[src/rtl/pipeline_ctrl.sv]
// pipeline_ctrl: stall/flush/halt sequencer for the 5-stage RV32 pipeline (IF/ID/EX/MEM/WB).
// Define PIPELINE_CTRL_PERF_EN to build the saturating stall/flush performance counters.
module pipeline_ctrl #(
  parameter int CNT_WIDTH = 16,
  parameter int DRAIN_MAX = 7
) (
  input  logic                 clk,
  input  logic                 rst,
  input  logic [4:0]           rs1_d,
  input  logic [4:0]           rs2_d,
  input  logic                 rs1_used_d,
  input  logic                 rs2_used_d,
  input  logic [4:0]           rd_e,
  input  logic                 mem_read_e,
  input  logic                 branch_taken_e,
  input  logic                 halt_d,
  input  logic                 halt_w,
  input  logic                 mem_busy_m,
  output logic                 pc_wr_en,
  output logic                 if_id_wr_en,
  output logic                 id_ex_wr_en,
  output logic                 ex_mem_wr_en,
  output logic                 mem_wb_wr_en,
  output logic                 if_id_flush,
  output logic                 id_ex_flush,
  output logic                 halted,
  output logic                 drain_err,
  output logic [CNT_WIDTH-1:0] stall_cnt,
  output logic [CNT_WIDTH-1:0] flush_cnt
);

  localparam int DW = (DRAIN_MAX < 2) ? 1 : $clog2(DRAIN_MAX + 1);

  typedef enum logic [1:0] {
    RUN    = 2'd0,
    DRAIN  = 2'd1,
    HALTED = 2'd2
  } state_t;

  state_t        state_r;
  logic [DW-1:0] drain_cnt_r;
  logic          halted_r;
  logic          drain_err_r;
  logic          load_use_s;
  logic          stall_s;
  logic          branch_s;
  logic          halt_go_s;

  function automatic logic src_hit(input logic [4:0] rs, input logic used, input logic [4:0] rd);
    return used && (rs == rd);
  endfunction

  // x0 is hardwired zero, so a load targeting it is never a real dependency
  assign load_use_s = mem_read_e && (rd_e != 5'd0) &&
                      (src_hit(rs1_d, rs1_used_d, rd_e) || src_hit(rs2_d, rs2_used_d, rd_e));

  // Enables and flushes decoded from state and the current hazard inputs
  always_comb begin
    pc_wr_en     = 1'b0;
    if_id_wr_en  = 1'b0;
    id_ex_wr_en  = 1'b0;
    ex_mem_wr_en = 1'b0;
    mem_wb_wr_en = 1'b0;
    if_id_flush  = 1'b0;
    id_ex_flush  = 1'b0;
    stall_s      = 1'b0;
    branch_s     = 1'b0;
    halt_go_s    = 1'b0;
    if (rst) begin
      if_id_flush = 1'b1;
      id_ex_flush = 1'b1;
    end else begin
      case (state_r)
        RUN: begin
          if (mem_busy_m) begin
            pc_wr_en = 1'b0;
          end else if (branch_taken_e) begin
            // halt_d is wrong-path here and gets squashed with the rest of ID
            {pc_wr_en, if_id_wr_en, id_ex_wr_en, ex_mem_wr_en, mem_wb_wr_en} = 5'b11111;
            if_id_flush = 1'b1;
            id_ex_flush = 1'b1;
            branch_s    = 1'b1;
          end else if (load_use_s) begin
            {id_ex_wr_en, ex_mem_wr_en, mem_wb_wr_en} = 3'b111;
            id_ex_flush = 1'b1;
            stall_s     = 1'b1;
          end else begin
            {pc_wr_en, if_id_wr_en, id_ex_wr_en, ex_mem_wr_en, mem_wb_wr_en} = 5'b11111;
            halt_go_s = halt_d;
          end
        end
        DRAIN: begin
          if (mem_busy_m) begin
            pc_wr_en = 1'b0;
          end else begin
            {id_ex_wr_en, ex_mem_wr_en, mem_wb_wr_en} = 3'b111;
            if_id_flush = 1'b1;
          end
        end
        HALTED: begin
          pc_wr_en = 1'b0;
        end
        default: begin
          pc_wr_en = 1'b0;
        end
      endcase
    end
  end

  // Run/drain/halt sequencing with drain watchdog
  always_ff @(posedge clk) begin
    if (rst) begin
      state_r     <= RUN;
      drain_cnt_r <= '0;
      halted_r    <= 1'b0;
      drain_err_r <= 1'b0;
    end else begin
      case (state_r)
        RUN: begin
          drain_cnt_r <= '0;
          if (halt_go_s) begin
            state_r <= DRAIN;
          end else begin
            state_r <= RUN;
          end
        end
        DRAIN: begin
          if (halt_w) begin
            state_r  <= HALTED;
            halted_r <= 1'b1;
          end else if (mem_busy_m) begin
            drain_cnt_r <= drain_cnt_r;
          end else if (drain_cnt_r == DW'(DRAIN_MAX - 1)) begin
            state_r     <= HALTED;
            halted_r    <= 1'b1;
            drain_err_r <= 1'b1;
          end else begin
            drain_cnt_r <= drain_cnt_r + DW'(1);
          end
        end
        HALTED: begin
          state_r  <= HALTED;
          halted_r <= 1'b1;
        end
        default: begin
          state_r <= RUN;
        end
      endcase
    end
  end

  assign halted    = halted_r && !rst;
  assign drain_err = drain_err_r && !rst;

`ifdef PIPELINE_CTRL_PERF_EN
  logic [CNT_WIDTH-1:0] stall_cnt_r;
  logic [CNT_WIDTH-1:0] flush_cnt_r;

  // Saturating event counters
  always_ff @(posedge clk) begin
    if (rst) begin
      stall_cnt_r <= '0;
      flush_cnt_r <= '0;
    end else begin
      if (stall_s && (stall_cnt_r != {CNT_WIDTH{1'b1}})) begin
        stall_cnt_r <= stall_cnt_r + CNT_WIDTH'(1);
      end else begin
        stall_cnt_r <= stall_cnt_r;
      end
      if (branch_s && (flush_cnt_r != {CNT_WIDTH{1'b1}})) begin
        flush_cnt_r <= flush_cnt_r + CNT_WIDTH'(1);
      end else begin
        flush_cnt_r <= flush_cnt_r;
      end
    end
  end

  assign stall_cnt = stall_cnt_r;
  assign flush_cnt = flush_cnt_r;
`else
  logic perf_unused_s;
  assign perf_unused_s = stall_s | branch_s;
  assign stall_cnt = '0;
  assign flush_cnt = '0;
`endif

endmodule
[config.mk]
export PLATFORM = ihp-sg13g2
export DESIGN_NAME = pipeline_ctrl
export DESIGN_NICKNAME = d
export VERILOG_FILES = /design/src/rtl/pipeline_ctrl.sv
export SDC_FILE = /design/constraint.sdc
export NUM_CORES = 1
export LEC_CHECK = 0
export ABC_AREA = 1
export BUFFER_PORTS_ARGS = -buffer_cell sg13g2_buf_2
export CAP_MARGIN = 0
export CORE_AREA = 20 20 83 86
export DETAILED_ROUTE_END_ITERATION = 8
export DIE_AREA = 0 0 103 106
export GPL_TIMING_DRIVEN = 1
export PLACE_DENSITY = 0.72
export SLEW_MARGIN = 5
export SYNTH_ARGS = -nofsm -noshare
export SYNTH_HDL_FRONTEND = slang
export SYNTH_SLANG_ARGS = --single-unit
[constraint.sdc]
create_clock -name clk -period 0.8 [get_ports clk]
set_input_delay 0.08 -clock clk [delete_from_list [all_inputs] [get_ports clk]]
set_output_delay 0.08 -clock clk [all_outputs]
set_load 0.05 [all_outputs]
==> run summary, run 1 <==
Clock Pin Slew Worst Setup and Hold Paths - 0.05 ns
Critical Path RT - 0.72 ns
Tot GR Track Use - 0.0511
worst slack at placement - -0.153 ns
fmax - 1.10 GHz
status - finished, violations left
unrepaired setup endpoints after global routing - true
post-layout min period - 0.909 ns
biggest area consumer among synthesized cells - dfrbpq_1
PD cells - 489 nW/um^2
Slew Viols, Final - 0
post-synthesis sequential area ratio - 0.247
post-DR vias/cell - 4.64
GRT Metal3 Usage - 0.0691
relative slew slack - 0.951
Hold Path Origin - rst
Netlist cell types - 23
# DRC - 0
IO buf count - 32
DP Wirelength - 3.13 mm
setup TNS - -0.877 ns
DRT iter0 DRCs - 42
initial core utilization - 0.368
Synth Warn # - 1
CTS buffer count - 3
initial antenna violation count - 0
worst-case reg-to-reg path depth - 7
beginning of the critical path - state_r[1]
post-layout power - 1.12 mW
Clock Latency Late Sink - 0.16 ns
ranking of synthesized cells by area - dfrbpq_1 25%, buf_1 18%, nand2_1 8.9%
CP max FO - 4
max cap viols - 0
Metal2 Resource Use GR - 0.147
Peak supply drop - 3.64 mV
Rows - 16
well tap count - 0
WL final - 4.36 mm
Synth Instances - 131
Leak - 113 nW
Metal4 GRT Util - 0
detailed-router iteration count before antenna repair - 4
nets@finish - 216
drt wl/cell - 22.8 um
final worst slack - -0.109 ns
Hold Slack - 0.0697 ns
gp weighted congestion - 0.554
Yosys reg bits - 7
Die Wd - 103 um
Critical Path Sink Type - output pin
Setup Crit Path Kind - reg2out
synthesized area - 1390 sq um
clk_skew - 0.00406 ns
Hold Fails Final Rpt - 0
crit path DAT - 0.83 ns
Post-DP Area - 1800 sq um
Syn Area/Cell - 10.6 sq um
worst r2r src - state_r[0]
routed vias - 886
max-fanout violation count - 0
worst reg-to-reg setup slack - -0.08 ns
CTS tree - built
post-route cell area - 2290 sq um
Core ar. - 3770 sq um
worst min path class - in2reg
Final setup viols - 13
fin crit share - 1.14
post-route ant nets - 0
number of global-route vias before repair - 879
CTS max path bufs - 2
Layout Area Growth over Synthesis - 65.1%
GRT Max-Usage Layer - Metal2
H-tree Lvls - 1
die span in y - 106 um
violations in the final reports - negative setup slack
Crit Reg-Reg Endpoint - drain_cnt_r[0]
die footprint - 10900 sq um
GRT overflow - 0
CTS Sinks - 7
quantity of hold-fixing buffers added after cts - 0
largest net degree at the start of global routing - 6
global-route wire length before repair - 5.94 mm
n_diodes - 0
Setup crit end - pc_wr_en
share of cells above drive strength 1 - 0.419
Startpoint Class - register
Root Driver - buf_2
post-synth top area share - 0.247
Tightest Pin Transition - 0.124 ns
Ports - 65
[cell families (layout without fill, tap and decap cells)]
kind of cell | Yosys count | in the layout | synth area share
AOI/OAI and AO/OA | 7 | 7 | 0.0458
xor gates and xnor gates | 5 | 5 | 0.0523
buffers and inverters | 51 | 74 | 0.260
DFF | 7 | 7 | 0.247
other | 2 | 39 | 0.0105
and+or+nand+nor | 59 | 59 | 0.384
[critical path, stage by stage (launching register included)]
cell and delay, ns:
dfrbpq_2 0.22, nor3_2 0.12, nand2_2 0.09, nor2_2 0.12, buf_8 0.12
[layer usage]
layer	vias to the layer above	wire (um)
Metal3	23	1660
Metal1	456	-
Metal5	-	0
Metal4	0	87
Metal2	407	2620
[registers in the layout (all words and copies together), names as in the netlist]
| name | cells |
|---|---|
| drain_cnt_r | 3 |
| state_r | 2 |
| halted_r | 1 |
| drain_err_r | 1 |
[layout make-up]
class | count | area (sq um)
fillers | 204 | 1480
multi-input cells | 71 | 758
repair buffers | 54 | 757
flip-flops and latches | 7 | 347
tie cells | 39 | 283
inverters | 16 | 114
clock buffers | 3 | 27.2
clock inverters | 1 | 5.44
[repair_timing]
item	4_1_cts	5_1_grt
setup buffers	9	2
setup endpoints to repair	10	14
pin swaps	11	16
endpoints found under the hold margin	0	0
gates resized for setup	23	28
[worst min path at each step]
stage	end	slack [ns]	depth (start not counted)
2_1_floorplan	drain_err_r	0.13	1
3_3_place_gp	state_r[1]	0.24	2
3_5_place_dp	state_r[1]	0.24	2
4_1_cts	state_r[1]	0.07	2
5_1_grt	state_r[1]	0.06	2
6_report	state_r[1]	0.07	2
[metrics by stage]
stage,std cells,util
2_1_floorplan,168,-
3_3_place_gp,178,0.476
3_5_place_dp,178,0.476
4_1_cts,191,0.548
5_1_grt,191,0.607
6_report,191,0.607
[layout by cell type, fill, tap and decap left out, types with 3 or more instances in the layout]
cell	instances
a21oi_1	4
buf_1	18
buf_16	5
buf_2	24
buf_4	3
buf_8	7
dfrbpq_1	5
inv_1	10
inv_2	3
inv_4	4
nand2_1	5
nand2_2	18
nand2b_1	3
nand3_1	7
nor2_1	6
nor2_2	7
nor2b_1	3
nor3_2	5
tiehi	7
tielo	32
xor2_1	5
[report_power, final]
part | internal [mW] | total (mW) | switching, mW
registers | 0.481 | 0.485 | 0.00359
clock network | 0.0781 | 0.172 | 0.0943
logic | 0.167 | 0.463 | 0.296
total | 0.726 | 1.12 | 0.394
[cell usage after synthesis, drive strengths merged]
library cell,n
buf,35
nand2,23
inv,16
nor2,13
dfrbpq,7
nand3,7
a21oi,5
nor3,5
xor2,5
nand2b,3
nor2b,3
nand4,2
o21ai,2
and2,1
nand3b,1
nor4,1
tiehi,1
tielo,1
(Power assumes the default switching activity.)
==> inputs of run 2 (changes only) <==
PLACE_DENSITY = 0.69   (was 0.72)
clock period = 1 ns   (was 0.8 ns; I/O delays follow)
==> run 2 against run 1 <==
Net effect:
- the run now ends clean
- critical endpoint is now id_ex_flush
- setup slack improved by 0.16 ns
- sequential power fell by 20%
- total power fell by 27%
- worst hold slack improved by 0.051 ns
- highest routed layer unchanged
- routed wire length fell by 19%
- register-to-register slack improved by 0.19 ns
- count of clock-buffer cells in the layout did not move
- sequential share of layout area rose by 3.6 points
==> run summary, run 2 (synthesized netlist as in run 1, its figures left out) <==
Startpoint Class - input pin
final worst slack - 0.0531 ns
fmax - 1.06 GHz
n_diodes - 0
CP max FO - 3
max-fanout violation count - 0
Cell Chain, Critical Path - buf_2 -> xor2_1 -> nor2b_1 -> nand3_1 -> nand2_1 -> nand2_2 -> nand2_2 -> nand3_1 -> nand2_2 -> buf_8
Hold Path End - state_r[0]
worst min path class - in2reg
Root Driver - buf_2
IO buf count - 32
worst r2r src - state_r[0]
Layout Area Growth over Synthesis - 32.8%
post-DR vias/cell - 4.34
final core occ - 0.488
Rows - 16
biggest regs - drain_cnt_r: 3 flops, state_r: 2 flops
Leak - 127 nW
Core ar. - 3770 sq um
post-route ant nets - 0
share of cells above drive strength 1 - 0.376
drt wl/cell - 20.8 um
Min-Delay Path Depth - 2
CTS Sinks - 7
Tot GR Track Use - 0.0452
CTS max path bufs - 2
detailed-router iteration count before antenna repair - 4
max FFs per register - 3
Critical Path RT - 0.90 ns
fin crit share - 0.947
Crit path top cell by count - nand2_2
PD cells - 444 nW/um^2
critical path's largest stage delay - 0.11 ns
status - complete, no violations
Clock Latency Late Sink - 0.15 ns
Worst path slowest cell - xor2_1
Ports - 65
max cap viols - 0
well tap count - 0
CTS buffer count - 3
Hold Fails Final Rpt - 0
cell family with most CP delay - simple AND/OR/NAND/NOR gates
number of global-route vias before repair - 806
GRT overflow - 0
crit path DAT - 0.85 ns
most frequent cells in the layout - 32 x tielo, 29 x buf_2, 12 x nand2_2, 11 x nand2_1, 10 x inv_1
initial antenna violation count - 0
Critical Path Sink Type - output pin
quantity of hold-fixing buffers added after cts - 0
Hold Path Origin - rst
Setup Crit Path Kind - in2out
CTS tree - built
nets@finish - 195
global-route wire length before repair - 5.34 mm
H-tree Lvls - 1
Tightest Pin Transition - 0.135 ns
DRT iter0 DRCs - 11
die span in y - 106 um
most flop-heavy register - drain_cnt_r
die footprint - 10900 sq um
Crit Reg-Reg Endpoint - drain_cnt_r[2]
# DRC - 0
worst reg-to-reg setup slack - 0.11 ns
gp weighted congestion - 0.550
Peak supply drop - 2.43 mV
post-layout min period - 0.947 ns
initial core utilization - 0.368
DP Wirelength - 3.12 mm
routed vias - 737
Final setup viols - 0
Clock Pin Slew Worst Setup and Hold Paths - 0.05 ns
commonest non-fill, non-tap cell in the layout - tielo
crit path buf inv count - 2
largest net degree at the start of global routing - 9
Slew Viols, Final - 0
worst-case reg-to-reg path depth - 7
worst slack at placement - 0.0354 ns
WL final - 3.53 mm
Die Wd - 103 um
setup TNS - 0 ns
clk_skew - 0.00508 ns
relative slew slack - 0.946
==> run 2: changes by cell type in the layout (fill, tap and decap cells not counted), moves of 3 or more <==
cell	change
nand2_2	-6
buf_16	-5
nand2_1	+6
buf_8	-3
buf_2	+5
buf_1	-17
==> run 2: worst reg2reg max path, stage by stage, from the launching register on <==
cell and delay [ns]:
dfrbpq_1 0.24, inv_4 0.06, nor3_2 0.08, nand3_1 0.12
nand2_2 0.08, nor3_2 0.05, and2_1 0.08, nor3_2 0.05
==> run 2: metal layers <==
layer / vias up / track usage / wire length [um]
Metal5: - / 0 / 0
Metal4: 0 / 0 / 39
Metal3: 11 / 0.0668 / 1520
Metal1: 411 / - / -
Metal2: 315 / 0.122 / 1980
==> run 2: power breakdown <==
group,switching (mW),internal [mW]
Sequential,0.00358,0.385
Clock,0.0666,0.0623
Combinational,0.221,0.0798
Total,0.291,0.527
==> run 2: layout make-up <==
type                    count  area, sq um
clock buffers               3         27.2
clock inverters             1         5.44
fillers                   252         1930
inverters                  16          111
multi-input cells          71          706
flip-flops and latches      7          345
tie cells                  39          283
repair buffers             33          367
==> run 2: metrics by stage <==
stage               total power, mW  instances  hold slack [ns]  cell area [sq um]
floorplan                     0.631        168            0.153               1680
CTS                           0.793        169            0.119               1730
global placement              0.661        165            0.280               1700
detailed placement            0.664        165            0.284               1700
finish                        0.819        170            0.121               1840
global route                  0.859        170            0.119               1840
==> run 2: what timing repair did <==
item / 4_1_cts / 5_1_grt
setup buffers: 0 / 1
endpoints found under the setup margin: 0 / 3
gates resized for setup: 0 / 16
==> run 2: how the worst max path moves through the flow <==
stage               startpoint  cells after the start     endpoint
floorplan           state_r[1]                      4     pc_wr_en
global placement       rd_e[0]                     10  id_ex_flush
detailed placement     rd_e[2]                     11     pc_wr_en
CTS                    rd_e[2]                     11     pc_wr_en
global route           rd_e[4]                     10  id_ex_flush
finish                 rd_e[4]                     10  id_ex_flush
==> inputs of run 3 (changes only) <==
==> constraint.sdc (replaced) <==
create_clock -name clk -period 1 [get_ports clk]
set_input_delay 0.05 -clock clk [delete_from_list [all_inputs] [get_ports clk]]
set_output_delay 0.05 -clock clk [all_outputs]
set_load 0.05 [all_outputs]
==> run 3 against run 2 <==
Net effect:
- sequential cell count unchanged
- clock power hardly changed
- non-clock buffer count is 1 lower
- routed wire length decreased by 3.4%
- critical path type is now reg2reg
- critical endpoint is now drain_cnt_r[2]
- highest routed layer unchanged
==> run summary, run 3 (synthesized netlist as in run 1, its figures left out) <==
CTS tree - built
detailed-router iteration count before antenna repair - 4
Critical Path Sink Type - register
post-route ant nets - 0
die footprint - 10900 sq um
Tightest Pin Transition - 0.154 ns
Post-CTS Setup Inserts - 0
relative slew slack - 0.939
CTS max path bufs - 2
CTS Sinks - 7
IO buf count - 32
max FFs per register - 3
commonest non-fill, non-tap cell in the layout - buf_2
number of global-route vias before repair - 792
Peak supply drop - 3.69 mV
CTS buffer count - 3
quantity of hold-fixing buffers added after cts - 0
Leak - 130 nW
nets@finish - 194
fmax - 1.11 GHz
Cells after DPL - 165
Metal4 GRT Util - 0
DP Wirelength - 3.13 mm
GRT Metal3 Usage - 0.0658
most flop-heavy register - drain_cnt_r
fin cells - 169
crit path DAT - 0.93 ns
post-DR vias/cell - 4.33
number of fill cells in the layout - 252
Post-DP Area - 1700 sq um
GRT overflow - 0
max-fanout violation count - 0
PD cells - 459 nW/um^2
global-route wire length before repair - 5.39 mm
# DRC - 0
Rows - 16
Layout Area Growth over Synthesis - 25.0%
Post-CTS Resized - 0
clk_skew - 0.00415 ns
well tap count - 0
WL final - 3.41 mm
Startpoint Class - register
max cap viols - 0
Metal2 Resource Use GR - 0.126
gp weighted congestion - 0.551
Tot GR Track Use - 0.0458
worst min path class - in2reg
fin crit share - 0.905
DRT iter0 DRCs - 28
Clock Pin Slew Worst Setup and Hold Paths - 0.05 ns
share of cells above drive strength 1 - 0.331
CP max FO - 4
n_diodes - 0
initial antenna violation count - 0
Clock Latency Late Sink - 0.15 ns
drt wl/cell - 20.2 um
H-tree Lvls - 1
Die Wd - 103 um
initial core utilization - 0.368
largest net degree at the start of global routing - 9
most frequent cells in the layout - 35 x buf_2, 32 x tielo, 16 x nand2_1, 11 x nor2_1, 10 x inv_1
Slew Viols, Final - 0
post-route cell area - 1730 sq um
Hold Fails Final Rpt - 0
post-layout min period - 0.905 ns
Critical Path RT - 1.02 ns
Setup Crit Path Kind - reg2reg
post-layout power - 0.796 mW
Final setup viols - 0
biggest regs - drain_cnt_r: 3 flops, state_r: 2 flops
GRT Max-Usage Layer - Metal2
unrepaired setup endpoints after global routing - false
Root Driver - buf_2
die span in y - 106 um
routed vias - 732
Ports - 65
Hold Slack - 0.0687 ns
status - complete, no violations
Core ar. - 3770 sq um
==> run 3: changes by cell type in the layout (fill, tap and decap cells not counted), moves of 2 or more <==
cell,delta
buf_2,+6
nand2_1,+5
nand2_2,-5
buf_8,-4
nor2_1,+3
nor2_2,-3
buf_4,-2
==> run 3: final timing paths <==
check | start | to | slack [ns] | cells after the start
setup / recovery | state_r[0] | drain_cnt_r[2] | 0.1 | 7
hold / removal | rst | state_r[0] | 0.07 | 2
setup reg to reg | state_r[0] | drain_cnt_r[2] | 0.1 | 7
hold reg to reg | halted_r | halted_r | 0.30 | 2
==> run 3: critical path, stage by stage, from the launching register on <==
cell and delay, ns:
dfrbpq_1 0.25, inv_4 0.06, nor3_2 0.09, nand3_1 0.13, nand2_2 0.08, nor3_2 0.05, and2_1 0.08, nor3_2 0.05
==> run 3: where the power goes <==
| part | total, mW | switching (mW) | internal [mW] |
|---|---|---|---|
| logic | 0.279 | 0.216 | 0.0628 |
| clock network | 0.128 | 0.0659 | 0.0623 |
| registers | 0.389 | 0.00357 | 0.385 |
| total | 0.796 | 0.285 | 0.510 |
==> run 3: final cells by class <==
cell class | count | area [sq um] | area share
clock inverter | 1 | 5.44 | 0.00314
inverter | 16 | 107 | 0.0617
sequential | 7 | 345 | 0.199
multi-input combinational | 71 | 677 | 0.390
tie | 39 | 283 | 0.163
clock buffer | 3 | 27.2 | 0.0157
timing repair buffer | 32 | 290 | 0.167
==> run 3: metal layers <==
metal	up-vias	part of all wire	wire length, um
Metal2	317	0.56	1910
Metal4	0	0.0029	10
Metal1	411	-	-
Metal3	4	0.44	1490
Metal5	-	0	0
==> run 3: per-stage QoR <==
| step | setup slack (ns) | util | TNS (ns) |
|---|---|---|---|
| 3_3_place_gp | 0.134 | 0.451 | 0 |
| 6_report | 0.0952 | 0.460 | 0 |
| 5_1_grt | 0.00495 | 0.460 | 0 |
| 2_1_floorplan | -0.0827 | - | -0.0827 |
| 3_5_place_dp | 0.125 | 0.451 | 0 |
| 4_1_cts | 0.105 | 0.460 | 0 |
